<file path="src/rtl/eBike_pkg.sv">
// rtl/eBike_pkg.sv - shared A2D scheduler types, channel map and command helpers
package eBike_pkg;

  typedef enum logic [2:0] {
    IDLE  = 3'd0,
    CMD   = 3'd1,
    WAIT1 = 3'd2,
    GAP   = 3'd3,
    RD    = 3'd4,
    WAIT2 = 3'd5
  } a2d_state_t;

  localparam logic [2:0] CH_BATT   = 3'd0;
  localparam logic [2:0] CH_CURR   = 3'd1;
  localparam logic [2:0] CH_BRAKE  = 3'd3;
  localparam logic [2:0] CH_TORQUE = 3'd4;

  // Round-robin slot to physical A2D channel number.
  function automatic logic [2:0] chnl_of(input logic [1:0] idx);
    case (idx)
      2'd0:    return CH_BATT;
      2'd1:    return CH_CURR;
      2'd2:    return CH_BRAKE;
      default: return CH_TORQUE;
    endcase
  endfunction

  // Both the command and the readback transaction carry the same word.
  function automatic logic [15:0] a2d_cmd(input logic [2:0] chnl);
    return {2'b00, chnl, 11'h000};
  endfunction

endpackage

</file>
<file path="src/rtl/a2d_watchdog.sv">
// rtl/a2d_watchdog.sv - loadable transaction watchdog with timeout pulse
module a2d_watchdog #(
  parameter int TIMEOUT = 1024
) (
  input  logic clk,
  input  logic rst,
  input  logic load,
  input  logic run,
  output logic tmo
);

  localparam int W = $clog2(TIMEOUT + 1);
  localparam logic [W-1:0] LAST = W'(TIMEOUT - 1);

  logic [W-1:0] cnt;

  // Count waiting cycles since the last transaction start; reload on each start.
  always_ff @(posedge clk) begin
    if (rst || load) cnt <= '0;
    else if (run && !tmo) cnt <= cnt + 1'b1;
  end

  // Fires on the TIMEOUT-th waiting cycle.
  assign tmo = run && (cnt == LAST);

endmodule

</file>
<file path="src/rtl/a2d_scheduler.sv">
// rtl/a2d_scheduler.sv - round-robin A2D channel sequencer for the shared SPI master
module a2d_scheduler
  import eBike_pkg::*;
#(
  parameter int FAST_SIM = 1,
  parameter int TIMEOUT  = 1024
) (
  input  logic        clk,
  input  logic        rst,
  input  logic        en,
  output logic        wrt,
  output logic [15:0] cmd,
  input  logic        done,
  input  logic [15:0] resp,
  output logic [11:0] batt,
  output logic [11:0] curr,
  output logic [11:0] brake,
  output logic [11:0] torque,
  output logic        rnd_cmplt,
  output logic        err
);

  localparam logic [13:0] TERM = (FAST_SIM != 0) ? 14'd255 : 14'h3FFF;

  a2d_state_t  state, nxt;
  logic [1:0]  idx;
  logic [13:0] tmr;
  logic        tmo;
  logic        round_bad;
  logic        in_wait;
  logic        rd_ok;
  logic        abandon;
  logic        advance;
  logic        unused_resp_hi;

  assign in_wait        = (state == WAIT1) || (state == WAIT2);
  assign rd_ok          = (state == WAIT2) && done;
  assign abandon        = tmo && !done;
  assign advance        = rd_ok || abandon;
  assign unused_resp_hi = ^resp[15:12];

  a2d_watchdog #(.TIMEOUT(TIMEOUT)) u_wdog (
    .clk  (clk),
    .rst  (rst),
    .load (wrt),
    .run  (in_wait),
    .tmo  (tmo)
  );

  // State register.
  always_ff @(posedge clk) begin
    if (rst) state <= IDLE;
    else state <= nxt;
  end

  // Next-state and transaction-start decode.
  always_comb begin
    nxt = state;
    wrt = 1'b0;
    case (state)
      IDLE:  if (en && tmr == TERM) nxt = CMD;
      CMD:   begin wrt = 1'b1; nxt = WAIT1; end
      WAIT1: if (done) nxt = GAP; else if (tmo) nxt = IDLE;
      GAP:   nxt = RD;
      RD:    begin wrt = 1'b1; nxt = WAIT2; end
      WAIT2: if (done || tmo) nxt = IDLE;
      default: nxt = IDLE;
    endcase
  end

  assign cmd = wrt ? a2d_cmd(chnl_of(idx)) : 16'h0000;

  // Interval timer: counts enabled IDLE cycles, cleared everywhere else.
  always_ff @(posedge clk) begin
    if (rst || state != IDLE || !en || tmr == TERM) tmr <= '0;
    else tmr <= tmr + 14'd1;
  end

  // Result registers: readback latched on the done of the second transaction.
  always_ff @(posedge clk) begin
    if (rst) begin
      batt   <= '0;
      curr   <= '0;
      brake  <= '0;
      torque <= '0;
    end else if (rd_ok) begin
      case (idx)
        2'd0:    batt   <= resp[11:0];
        2'd1:    curr   <= resp[11:0];
        2'd2:    brake  <= resp[11:0];
        default: torque <= resp[11:0];
      endcase
    end
  end

  // Channel index, sticky error and round-complete tracking.
  always_ff @(posedge clk) begin
    if (rst) begin
      idx       <= 2'd0;
      err       <= 1'b0;
      rnd_cmplt <= 1'b0;
      round_bad <= 1'b0;
    end else begin
      rnd_cmplt <= rd_ok && (idx == 2'd3) && !round_bad;
      if (abandon) err <= 1'b1;
      if (advance) idx <= idx + 2'd1;
      if (advance && idx == 2'd3) round_bad <= 1'b0;
      else if (abandon) round_bad <= 1'b1;
    end
  end

endmodule
</file>
<file path="config.mk">
export PLATFORM = asap7
export DESIGN_NAME = a2d_scheduler
export DESIGN_NICKNAME = d
export VERILOG_FILES = /design/src/rtl/eBike_pkg.sv /design/src/rtl/a2d_watchdog.sv /design/src/rtl/a2d_scheduler.sv
export SDC_FILE = /design/constraint.sdc
export NUM_CORES = 1
export LEC_CHECK = 0
export BUFFER_PORTS_ARGS = -buffer_cell BUFx4_ASAP7_75t_R
export CAP_MARGIN = 15
export CORE_MARGIN = 3
export CORE_UTILIZATION = 41
export CORNER = BC
export CTS_CLUSTER_SIZE = 25
export DETAILED_ROUTE_END_ITERATION = 10
export PLACE_DENSITY = 0.66
export SYNTH_ARGS = -nofsm -noshare
export SYNTH_HDL_FRONTEND = slang
export SYNTH_SLANG_ARGS = --single-unit
export TNS_END_PERCENT = 1
</file>
<file path="constraint.sdc">
# times in ps, capacitances in fF
create_clock -name clk -period 630 [get_ports clk]
set_input_delay 31.5 -clock clk [delete_from_list [all_inputs] [get_ports clk]]
set_output_delay 31.5 -clock clk [all_outputs]
set_load 5 [all_outputs]
</file>
Word-level counts from Yosys, hierarchy flattened
Cells that the tools add are included.
- reductions and logical operators: 30
- bitwise gates (word level): 1
- equal/unequal tests: 13
- add/sub/neg operators: 3
- muxes and demuxes: 8
- operators by type and width (cell ; count):
    $pmux 3 s6 ; 1
    $add 14x1->14 const B ; 1
    $eq 14x8->1 const B ; 1
    $mux 14 ; 1
    $mux 3 ; 4
    $add 11x1->11 const B ; 1
    $eq 11x10->1 const B ; 1
    $pmux 3 s3 ; 1
    $logic_and 1x1->1 ; 8
    $reduce_and 2->1 ; 4
    $logic_or 1x1->1 ; 7
    $eq 3x2->1 const B ; 2
    $eq 3x3->1 const B ; 2
    $eq 2x2->1 const B ; 2
    $logic_not 1->1 ; 4
    $reduce_or 2->1 ; 2
    $eq 3x1->1 const B ; 1
    $logic_not 3->1 ; 1
    $ne 3x3->1 const B ; 1
    $reduce_and 3->1 ; 1
    $reduce_bool 3->1 ; 1
    $reduce_or 3->1 ; 1
    $add 2x1->2 const B ; 1
    $eq 2x1->1 const B ; 1
    5 further kinds ; 5
- input port bits: 20
- register bits after elaboration: 81
- word-level logic and storage cells: 66

Depth between registers and ports, before layout
Gate-level depths: netlist of the first run.
- depth in word-level cells: 7
- depth in mapped cells: 8

Cells and area by module
A second synthesis of the first run with hierarchy kept.
- cell total of the unflattened synthesis: 409
- area, all modules: 52.401 um2
- modules (own cells, without submodules) (module ; seq. area each (um2) ; cells each ; area an instance (um2) ; instances):
    a2d_scheduler ; 20.412 ; 343 ; 44.192 ; 1
    a2d_watchdog ; 3.208 ; 66 ; 8.209 ; 1

Worst setup path before layout of the first run
Ideal clock, no wire load.
- path type: flip-flop to flip-flop
- from: register tmr[0]
- to: register tmr[13]
- setup slack: 417.8 ps
- setup time: 14.9 ps
- period minus slack after synthesis: 212.2 ps
- arrival time: 197.3 ps
- cell stages (with the launch flop): 7
- path through: DFFHQNx1 -> OR4x1 -> BUFx6f -> OR4x2 -> OR4x1 -> XOR2x2 -> AND2x4
- longest elaborated chain between the ends: 2
- elaborated cells on any way between the ends: 3
- ends and longest elaborated chain (element ; line ; RTL):
    start: declaration ; a2d_scheduler.sv:27 ; logic [13:0] tmr;
    start signal: assignment ; a2d_scheduler.sv:76 ; else tmr <= tmr + 14'd1;
    branches (longest 2 deep; another with $add 14x1->14) ; - ;
Parallel ways; which one is timed is not known.
A chain may end at the register's enable or synchronous reset.

Worst setup path after layout of the first run
- from: register state[0]
- to: register curr[8]
- longest elaborated chain between the ends: 3
- ends and longest elaborated chain (element ; line ; RTL):
    start: declaration ; a2d_scheduler.sv:25 ; a2d_state_t state, nxt;
    start signal: assignment ; a2d_scheduler.sv:53 ; else state <= nxt;
    $eq 3x3->1 ; a2d_scheduler.sv:37 ; assign rd_ok = (state == WAIT2) && done;
    $logic_and 1x1->1 ; a2d_scheduler.sv:37 ;
    $reduce_and 2->1 (no line) ; - ;
    end signal: assignment ; a2d_scheduler.sv:89 ; 2'd1: curr <= resp[11:0];
    end: declaration ; a2d_scheduler.sv:16 ; output logic [11:0] curr,
No other way between the ends.

==> out/qor.csv, run 1 <==
stage,metric,value,unit
worst_setup_path,CP Class,reg -> reg,
worst_setup_path,worst endpoint required time,670,ps
power_and_ir_drop,Leakage,41.02,nW
clocking,post-CTS setup buffer count,0,
global_route,first-pass GRT wire length,1817,µm
hold_path,hold path cells,3,
clocking,clk slew on worst S/H paths,18,ps
worst_setup_path,R2R Path Start,state[0],
timing,Worst-Margin Slew,225.3,ps
timing,fmax,3.165,GHz
route,routed wl M4,114,µm
floorplanning,Die Ht,17.39,µm
floorplanning,Initial Util,42.37,%
floorplanning,die width,17.39,µm
timing,Tmin final,315.9,ps
clocking,root buffer cell,BUFx4,
route,DRT antenna net count,0,
clocking,worst-skew pair later-pin latency,48,ps
timing,Slew headroom,29.59,%
synthesis,"Cell Area, Synth",53.19,µm²
cells_and_area,fillcell total,658,
route,DR WL M3,498,µm
clocking,CTS tree,done,
placement,port bufs,69,
route,DRT M2 WL,492,µm
timing,period utilisation layout,50.14,%
worst_setup_path,reg2reg setup slack,314,ps
worst_setup_path,FF-to-FF End,curr[8],
worst_setup_path,Worst EP arrival,356,ps
clocking,Sink Count,81,
run,Max Cap Violations,0,
clocking,CTS Hold Buffers Added,1,
worst_setup_path,Critical Path End Type,flip-flop,
route,First-pass DRT Iterations,4,
synthesis,Synth cell types,34,
cells_and_area,final core occ,49.55,%
route,Post-Route WL,1186,µm
floorplanning,Rows,41,
placement,DP Wirelength,880.1,µm
route,post-DR wirelength/cell,2.145,µm
floorplanning,Die ar.,302.4,µm²
outcome,status,completed,
synthesis,share of the synthesized area in the top cell type,44.41,%
synthesis,cell taking the most area after synthesis,DFFHQNx1,
global_route,largest net degree at the start of global routing,57,
route,DRC,0,
placement,Placer Congestion,0.5233,
timing,clk_skew,2.781,ps
worst_setup_path,path depth of the worst reg2reg path,4,
route,DRT iter0 DRCs,154,
synthesis,syn avg cell area,0.1288,µm²
cells_and_area,fraction of layout instances using a drive strength above 1,35.24,%
route,vias,3746,
synthesis,"Seq/Total Area, Yosys",44.41,%
timing,total negative setup slack,0,ps
clocking,worst-case clock buffer depth,2,
hold_path,Hold WC Path Type,in -> reg,
clocking,CTS Buf Count,9,
synthesis,synthesized flop and latch total,81,
hold_path,hold_sp,rst,
timing,RSZ-0062 raised after global routing,no,
timing,Finish-stage setup viols,0,
cells_and_area,ANT cells,0,
route,Avg Vias per Cell,6.774,
cells_and_area,Final #Nets,486,
synthesis,warnings from Yosys,1,
synthesis,async set-or-reset flop fraction in the synthesized netlist,0,%
cells_and_area,Reg area,23.62,µm²
synthesis,Area contributors post-synth,"DFFHQNx1 (44%), OA211x2 (11%), NAND2x1 (6.3%), AO21x1 (5.3%), INVx1 (5.1%)",
power_and_ir_drop,Cell Pwr Density,7139,nW/µm²
floorplanning,core area,125.5,µm²
hold_path,Hold Crit Endpoint,idx[0],
cells_and_area,Multi-input gate area,23.65,µm²
worst_setup_path,crit-path max FO,34,
power_and_ir_drop,VDD IR max,2.653,mV
cells_and_area,area grow syn2layout,16.94,%
global_route,Global Route Usage Sum,4.766,%
global_route,vias in the first global route,3292,
clocking,# resized after CTS,0,
timing,Final Slew Violations,0,
global_route,"Remaining Overflow, GRT",0,
synthesis,"Top FF cell, synth",DFFHQNx1,
worst_setup_path,Startpoint Class,flip-flop,
floorplanning,Boundary Pins,87,
power_and_ir_drop,total power,0.0004440,W
clocking,H-tree depth,3,
timing,"Hold Violations, Final",0,
synthesis,cell count after synthesis,413,
==> sequential cells by signal, indices dropped and copies added (netlist names) <==
| signal | cells |
|---|---|
| tmr | 14 |
| batt | 12 |
| brake | 12 |
| curr | 12 |
| state | 3 |
| idx | 2 |
| torque | 12 |
| round_bad | 1 |
| rnd_cmplt | 1 |
| err | 1 |
| u_wdog.cnt | 11 |
==> cells in the final DEF (no fill, tap or decap), types with 2 or more instances in the layout <==
cell type and count:
DFFHQNx1 81, BUFx4 78, INVx1 62, OA211x2 51, NAND2x1 38, AO21x1 32
AND3x1 25, OR3x1 14, TIELOx1 13, AND2x2 9, OAI21x1 9, NOR2x1 8
OA21x2 5, OR4x1 5, AND4x1 5, XOR2x2 4, AOI21x1 4, AO221x1 3
INVx3 2, OR2x4 2, OR2x2 2, NAND3x2 2, AOI221x1 2, BUFx2 2
BUFx4f 2
==> cell usage after synthesis, drive strengths merged, types with 2 or more instances <==
| master | instances |
|---|---|
| OA211 | 51 |
| XOR2 | 4 |
| OAI21 | 9 |
| AND3 | 25 |
| AOI21 | 4 |
| OA21 | 5 |
| INV | 63 |
| BUF | 40 |
| OR3 | 15 |
| AND2 | 10 |
| DFFHQN | 81 |
| NAND3 | 2 |
| AOI221 | 2 |
| NAND2 | 38 |
| AND4 | 5 |
| AO21 | 32 |
| OR4 | 6 |
| OR2 | 4 |
| NOR2 | 8 |
| AO221 | 3 |
==> final cells by class <==
class                           instances  share of cell area, %
Clock buffer                           14                  3.047
Clock inverter                          2                 0.2813
Inverter                               63                  4.477
Multi-Input combinational cell        228                  38.02
Sequential cell                        81                  37.97
Tap cell                               82                  3.844
Tie cell                               13                 0.9142
Timing Repair Buffer                   70                  11.44
==> layer usage <==
layer  GRT usage [%]  part of all wire, %  up-vias
M3             8.012                   42      219
M4             2.123                  9.6       60
M5             2.444                  6.8        0
M6                 0                    0        0
M2             10.95                   41     1994
M7                 0                    0        -
M1                 -                    -     1473
==> worst max path at each step <==
stage	startpoint	to	slack, ps
finish	state[0]	curr[8]	314
global route	state[0]	curr[5]	303
CTS	state[0]	curr[5]	320
global placement	state[0]	curr[7]	320
detailed placement	state[0]	curr[9]	318
floorplan	tmr[0]	tmr[13]	418
==> cell families after synthesis <==
kind of cell	after synthesis	synth area share, %
compound gates	109	22.83
other cells	1	0.08224
xor+xnor	4	1.206
buf+inv	103	11.05
simple gates	115	20.42
flops	81	44.41
==> through the flow <==
step / setup WS (ps) / hold WS [ps] / instances / cell area [µm²]
floorplan: 417.8 / 35.00 / 425 / 53.71
global placement: 320.4 / 36.08 / 536 / 60.06
detailed placement: 317.8 / 36.18 / 536 / 60.06
CTS: 319.8 / 6.628 / 553 / 62.20
global route: 302.5 / 5.851 / 553 / 62.20
finish: 314.1 / 9.084 / 553 / 62.20
==> worst max-delay path, cell delays in order, from the launching register on <==
cell and delay [ps]:
DFFHQNx1 63, INVx3 15, AND4x1 84, NAND3x2 92
OA211x2 35
==> where the power goes <==
group	internal [W]	switching, W	leakage, nW
sequential	0.000204	0.0000125	13.4
combinational	0.0000343	0.0000454	25.9
clock	0.0000775	0.0000700	1.72
(Power assumes the default switching activity.)
==> inputs of run 2 (changes only) <==
==> constraint.sdc (replaced) <==
# times in ps, capacitances in fF
create_clock -name clk -period 325 [get_ports clk]
set_input_delay 16.25 -clock clk [delete_from_list [all_inputs] [get_ports clk]]
set_output_delay 16.25 -clock clk [all_outputs]
set_load 5 [all_outputs]
==> out/qor.csv, run 2 (synthesized netlist as in run 1, its figures left out) <==
stage,metric,value,unit,change
outcome,status,completed,,unchanged
timing,fmax,3.983,GHz,
power_and_ir_drop,VDD IR max,4.707,mV,was 2.653 mV
placement,Post-DP Area,60.23,µm²,was 60.06 µm²
route,DRT iter0 DRCs,112,,was 154
cells_and_area,final instance area,63.13,µm²,was 62.20 µm²
timing,"Hold Violations, Final",0,,unchanged
global_route,vias in the first global route,3372,,"was 3,292"
clocking,root buffer cell,BUFx4,,unchanged
placement,post-place setup slack,87.85,ps,was 317.8 ps
hold_path,Hold Crit Endpoint,state[0],,was idx[0]
route,Avg Vias per Cell,6.705,,was 6.774
worst_setup_path,Worst EP arrival,235,ps,was 356 ps
cells_and_area,final non-filler cell total,567,,was 553
route,First-pass DRT Iterations,3,,was 4
route,DRT M2 WL,506,µm,was 492 µm
timing,Slew headroom,69.93,%,was 29.59%
clocking,CTS Buf Count,9,,unchanged
route,vias,3802,,"was 3,746"
worst_setup_path,Critical Path End Type,primary output,,was flip-flop
power_and_ir_drop,total power,0.0008468,W,was 0.0004440 W
cells_and_area,fillcell total,676,,was 658
cells_and_area,ANT cells,0,,unchanged
worst_setup_path,Startpoint Class,flip-flop,,unchanged
worst_setup_path,worst endpoint required time,309,ps,was 670 ps
global_route,"Remaining Overflow, GRT",0,,unchanged
cells_and_area,Largest register FFs,14,,unchanged
global_route,first-pass GRT wire length,1827,µm,was 1817 µm
hold_path,Hold WC Path Type,in -> reg,,unchanged
global_route,largest net degree at the start of global routing,56,,was 57
route,DRC,0,,unchanged
clocking,H-tree depth,3,,unchanged
floorplanning,Rows,41,,unchanged
hold_path,hold path cells,4,,was 3
floorplanning,Initial Util,42.37,%,unchanged
worst_setup_path,reg2reg setup slack,90,ps,was 314 ps
clocking,post-CTS setup buffer count,0,,unchanged
placement,port bufs,69,,unchanged
timing,Finish-stage setup viols,0,,unchanged
cells_and_area,"commonest cells after routing, fill and taps aside","DFFHQNx1 (81), BUFx4 (78), INVx1 (62), OA211x2 (51), NAND2x1 (38)",,unchanged
worst_setup_path,crit-path max FO,16,,was 34
power_and_ir_drop,Clock Power Share,31.6,%,was 33.2%
timing,total negative setup slack,0,ps,unchanged
clocking,worst-case clock buffer depth,2,,unchanged
global_route,Global Route Usage Sum,4.767,%,was 4.766%
route,DRT antenna net count,0,,unchanged
cells_and_area,area grow syn2layout,18.69,%,was 16.94%
timing,Worst-Margin Slew,96.23,ps,was 225.3 ps
floorplanning,core area,125.5,µm²,unchanged
placement,dpl cells,538,,was 536
power_and_ir_drop,Flop pwr share,49.6,%,was 48.8%
timing,RSZ-0062 raised after global routing,no,,unchanged
route,routed wl M4,108,µm,was 114 µm
clocking,# resized after CTS,0,,unchanged
floorplanning,Boundary Pins,87,,unchanged
timing,period utilisation layout,77.25,%,
clocking,worst-skew pair later-pin latency,47,ps,was 48 ps
cells_and_area,Multi-input gate area,23.65,µm²,unchanged
cells_and_area,fraction of layout instances using a drive strength above 1,37.11,%,was 35.24%
clocking,CTS tree,done,,unchanged
power_and_ir_drop,switching pwr,0.0002402,W,was 0.0001279 W
clocking,Sink Count,81,,unchanged
route,DR WL M3,519,µm,was 498 µm
power_and_ir_drop,Comb power frac,18.8,%,was 18.0%
floorplanning,Die ar.,302.4,µm²,unchanged
floorplanning,Die Ht,17.39,µm,unchanged
hold_path,hold_sp,rst,,unchanged
timing,clk_skew,3.017,ps,was 2.781 ps
worst_setup_path,path depth of the worst reg2reg path,5,,was 4
cells_and_area,largest reg by FF count,tmr,,unchanged
power_and_ir_drop,Leakage,41.59,nW,was 41.02 nW
power_and_ir_drop,Cell Pwr Density,13410,nW/µm²,was 7139 nW/µm²
worst_setup_path,FF-to-FF End,brake[6],,was curr[8]
worst_setup_path,CP Class,reg -> out,,was reg -> reg
worst_setup_path,R2R Path Start,state[2],,was state[0]
cells_and_area,"commonest non-fill, non-tap cell in the layout",DFFHQNx1,,unchanged
cells_and_area,Reg area,23.62,µm²,unchanged
timing,setup ws final,73.94,ps,was 314.1 ps
route,post-DR wirelength/cell,2.123,µm,was 2.145 µm
power_and_ir_drop,Net Sw Frac,28.36,%,was 28.81%
timing,Tmin final,251.1,ps,
route,Post-Route WL,1204,µm,was 1186 µm
power_and_ir_drop,internal power,0.0006066,W,was 0.0003161 W
floorplanning,die width,17.39,µm,unchanged
run,Max Cap Violations,0,,unchanged
timing,Final Slew Violations,0,,unchanged
cells_and_area,Final #Nets,501,,was 486
clocking,clk slew on worst S/H paths,18,ps,about the same
placement,Placer Congestion,0.5333,,was 0.5233
placement,DP Wirelength,882.3,µm,was 880.1 µm
[run 2: cell types whose count changed in the layout (fill, tap and decap cells not counted)]
| cell | before | now |
|---|---|---|
| BUFx3 | 0 | 2 |
| BUFx4f | 2 | 0 |
| BUFx2 | 2 | 17 |
| INVx5 | 1 | 0 |
[run 2: power groups by stage]
| stage | logic [W] | clock network, W | registers, W |
|---|---|---|---|
| CTS | 0.000159 | 0.000271 | 0.000420 |
| floorplan | 0.000148 | 0 | 0.000421 |
| finish | 0.000159 | 0.000268 | 0.000420 |
| detailed placement | 0.000155 | 0 | 0.000435 |
| global placement | 0.000153 | 0 | 0.000434 |
| global route | 0.000166 | 0.000281 | 0.000421 |
[run 2: layout make-up]
cell class                 instances  area share, %
inverter                          63          4.411
clock inverter                     1         0.1155
sequential                        81          37.41
clock buffer                      14          2.864
tie                               13         0.9007
multi-input combinational        228          37.46
timing repair buffer              85          13.05
tap                               82          3.788
[run 2: per-stage QoR]
stage / utilization (%) / hold slack (ps)
floorplan: - / 27.33
global placement: 47.98 / 33.75
detailed placement: 47.98 / 34.17
CTS: 50.29 / 5.151
global route: 50.29 / 3.694
finish: 50.29 / 6.253
[run 2: metal layers]
metal,GRT usage (%),part of all wire (%)
M7,0,0
M6,0,0
M5,2.152,5.8
M4,1.968,9.0
M3,8.308,43
M2,10.99,42
[run 2: timing repair]
action	in CTS	in global routing
hold buffers	14	0
endpoints found under the setup margin	0	0
hold endpoints to repair	52	0
[run 2: how the worst max path moves through the flow]
stage / start / to / slack [ps] / cells after the start
after detailed placement: state[2] / idx[1] / 88 / 6
after CTS: idx[0] / cmd[12] / 72 / 4
after global routing: idx[0] / cmd[12] / 65 / 4
final: idx[0] / cmd[12] / 74 / 4
after floorplan: tmr[0] / tmr[13] / 113 / 6
after global placement: state[2] / idx[1] / 91 / 6
[run 2: critical path: stages (launching register included)]
cell	delay, ps
DFFHQNx1	57
INVx1	29
NOR2x1	47
AND2x2	29
BUFx4	22
==> inputs of run 3 (changes only) <==
==> constraint.sdc (replaced) <==
# times in ps, capacitances in fF
create_clock -name clk -period 260 [get_ports clk]
set_input_delay 13 -clock clk [delete_from_list [all_inputs] [get_ports clk]]
set_output_delay 13 -clock clk [all_outputs]
set_load 5 [all_outputs]
==> out/qor.csv, run 3 (synthesized netlist as in run 1, its figures left out) <==
stage,metric,value,unit,change
outcome,status,completed,,unchanged
worst_setup_path,"CP delay by family, top",flip-flops,,was simple AND/OR/NAND/NOR gates
clocking,H-tree depth,3,,unchanged
route,routed wl M4,103,µm,was 108 µm
cells_and_area,Multi-input gate area,23.65,µm²,unchanged
cells_and_area,Final #Nets,514,,was 501
power_and_ir_drop,Cell Pwr Density,18010,nW/µm²,"was 13,410 nW/µm²"
timing,Finish-stage setup viols,0,,unchanged
global_route,"Remaining Overflow, GRT",0,,unchanged
timing,Final Slew Violations,0,,unchanged
worst_setup_path,CP bufs+invs,2,,unchanged
worst_setup_path,Worst EP arrival,213,ps,was 235 ps
power_and_ir_drop,Leakage,43.41,nW,was 41.59 nW
cells_and_area,final core occ,51.71,%,was 50.29%
route,DRT M2 WL,506,µm,unchanged
global_route,vias in the first global route,3481,,"was 3,372"
power_and_ir_drop,Clock Power Share,37.1,%,was 31.6%
power_and_ir_drop,Net Sw Frac,28.26,%,was 28.36%
cells_and_area,fillcell total,671,,was 676
placement,Post-DP Area,60.75,µm²,was 60.23 µm²
worst_setup_path,Startpoint Class,flip-flop,,unchanged
floorplanning,Die ar.,302.4,µm²,unchanged
route,DRT iter0 DRCs,155,,was 112
hold_path,hold path cells,3,,was 4
route,First-pass DRT Iterations,4,,was 3
route,DR WL M3,520,µm,was 519 µm
worst_setup_path,FF-to-FF End,brake[5],,was brake[6]
hold_path,Hold WC Path Type,in -> reg,,unchanged
worst_setup_path,reg2reg setup slack,44,ps,was 90 ps
power_and_ir_drop,internal power,0.0008385,W,was 0.0006066 W
hold_path,Hold Crit Endpoint,batt[6],,was state[0]
route,vias,3829,,"was 3,802"
cells_and_area,final instance area,64.91,µm²,was 63.13 µm²
clocking,worst-case clock buffer depth,2,,unchanged
timing,total negative setup slack,0,ps,unchanged
clocking,CTS Hold Buffers Added,16,,was 14
global_route,largest net degree at the start of global routing,56,,unchanged
clocking,post-CTS setup buffer count,0,,unchanged
timing,fmax,4.426,GHz,
cells_and_area,ANT cells,0,,unchanged
worst_setup_path,worst-path cell chain,INVx1 > NOR2x1 > OA21x2 > BUFx4,,was INVx1 > NOR2x1 > AND2x2 > BUFx4
cells_and_area,fraction of layout instances using a drive strength above 1,38.88,%,was 37.11%
floorplanning,Rows,41,,unchanged
placement,DP Wirelength,899.1,µm,was 882.3 µm
timing,Worst-Margin Slew,96.19,ps,was 96.23 ps
route,Post-Route WL,1207,µm,was 1204 µm
floorplanning,die width,17.39,µm,unchanged
global_route,Global Route Usage Sum,4.819,%,was 4.767%
clocking,CTS Buf Count,9,,unchanged
clocking,# resized after CTS,0,,unchanged
timing,period utilisation layout,86.91,%,
worst_setup_path,crit-path max FO,8,,was 16
power_and_ir_drop,Comb power frac,19.1,%,was 18.8%
power_and_ir_drop,VDD IR max,6.852,mV,was 4.707 mV
route,DRC,0,,unchanged
worst_setup_path,CP max-delay cell,DFFHQNx1,,unchanged
cells_and_area,"commonest non-fill, non-tap cell in the layout",DFFHQNx1,,unchanged
route,post-DR wirelength/cell,2.077,µm,was 2.123 µm
cells_and_area,"commonest cells after routing, fill and taps aside","DFFHQNx1 (81), BUFx4 (78), INVx1 (62), OA211x2 (51), NAND2x1 (38)",,unchanged
clocking,worst-skew pair later-pin latency,49,ps,was 47 ps
global_route,first-pass GRT wire length,1847,µm,was 1827 µm
worst_setup_path,CP Class,reg -> out,,unchanged
cells_and_area,area grow syn2layout,22.04,%,was 18.69%
clocking,clk slew on worst S/H paths,22,ps,was 18 ps
worst_setup_path,Critical Path End Type,primary output,,unchanged
cells_and_area,largest reg by FF count,tmr,,unchanged
timing,RSZ-0062 raised after global routing,no,,unchanged
hold_path,hold_sp,resp[6],,was rst
route,Avg Vias per Cell,6.590,,was 6.705
clocking,root buffer cell,BUFx4,,unchanged
worst_setup_path,max incr delay on CP,58,ps,was 57 ps
run,Max Cap Violations,0,,unchanged
clocking,CTS tree,done,,unchanged
timing,Tmin final,226.0,ps,
clocking,Sink Count,81,,unchanged
placement,Placer Congestion,0.5356,,was 0.5333
floorplanning,Initial Util,42.37,%,unchanged
route,DRT antenna net count,0,,unchanged
power_and_ir_drop,switching pwr,0.0003303,W,was 0.0002402 W
timing,"Hold Violations, Final",0,,unchanged
timing,Slew headroom,69.94,%,was 69.93%
floorplanning,Boundary Pins,87,,unchanged
worst_setup_path,R2R Path Start,state[2],,unchanged
floorplanning,core area,125.5,µm²,unchanged
floorplanning,Die Ht,17.39,µm,unchanged
power_and_ir_drop,total power,0.001169,W,was 0.0008468 W
worst_setup_path,path depth of the worst reg2reg path,5,,unchanged
worst_setup_path,CP Depth,4,,unchanged
cells_and_area,Reg area,23.62,µm²,unchanged
worst_setup_path,worst endpoint required time,247,ps,was 309 ps
timing,clk_skew,3.148,ps,was 3.017 ps
power_and_ir_drop,Flop pwr share,43.7,%,was 49.6%
placement,post-place setup slack,43.18,ps,was 87.85 ps
timing,setup ws final,34.04,ps,was 73.94 ps
placement,port bufs,69,,unchanged
cells_and_area,Largest register FFs,14,,unchanged
run 3: how the worst max path moves through the flow:
stage	start	endpoint	slack, ps
final	idx[0]	cmd[11]	34
after global routing	idx[0]	cmd[11]	25
after CTS	idx[0]	cmd[11]	31
after detailed placement	state[2]	idx[1]	43
after global placement	state[2]	idx[1]	46
after floorplan	tmr[0]	tmr[13]	48
run 3: power by group through the flow:
stage	clock network, W	registers, W	logic, W
6_report	0.000434	0.000511	0.000224
5_1_grt	0.000451	0.000512	0.000235
4_1_cts	0.000438	0.000511	0.000223
3_5_place_dp	0	0.000530	0.000217
3_3_place_gp	0	0.000530	0.000215
2_1_floorplan	0	0.000526	0.000185
run 3: per-layer routing:
layer	share of wire, %	GRT usage (%)
M2	42	10.99
M3	43	8.347
M6	0	0
M5	6.3	2.418
M4	8.5	1.955
M7	0	0
run 3: worst reg2reg max path: cells and delay by family, from the launching register on:
kind                   cells  stage delay (ps)
AO/OA/AOI/OAI              2               49
buffers and inverters      2               59
flip-flops                 1               40
AND/OR/NAND/NOR            1               60
run 3: area by class of cell:
type                    instances  share of cell area [%]
inverters                      63                   4.290
repair buffers                 98                   14.29
tie cells                      13                  0.8760
multi-input cells             228                   36.43
clock inverters                 3                  0.5615
clock buffers                  13                   3.482
flip-flops and latches         81                   36.39
well taps                      82                   3.684
run 3: through the flow:
stage / hold WS (ps) / std cells
after floorplan: 24.08 / 425
after global placement: 30.55 / 544
after detailed placement: 30.79 / 544
after CTS: 0.3641 / 576
after global routing: 0.01602 / 581
final: 1.361 / 581
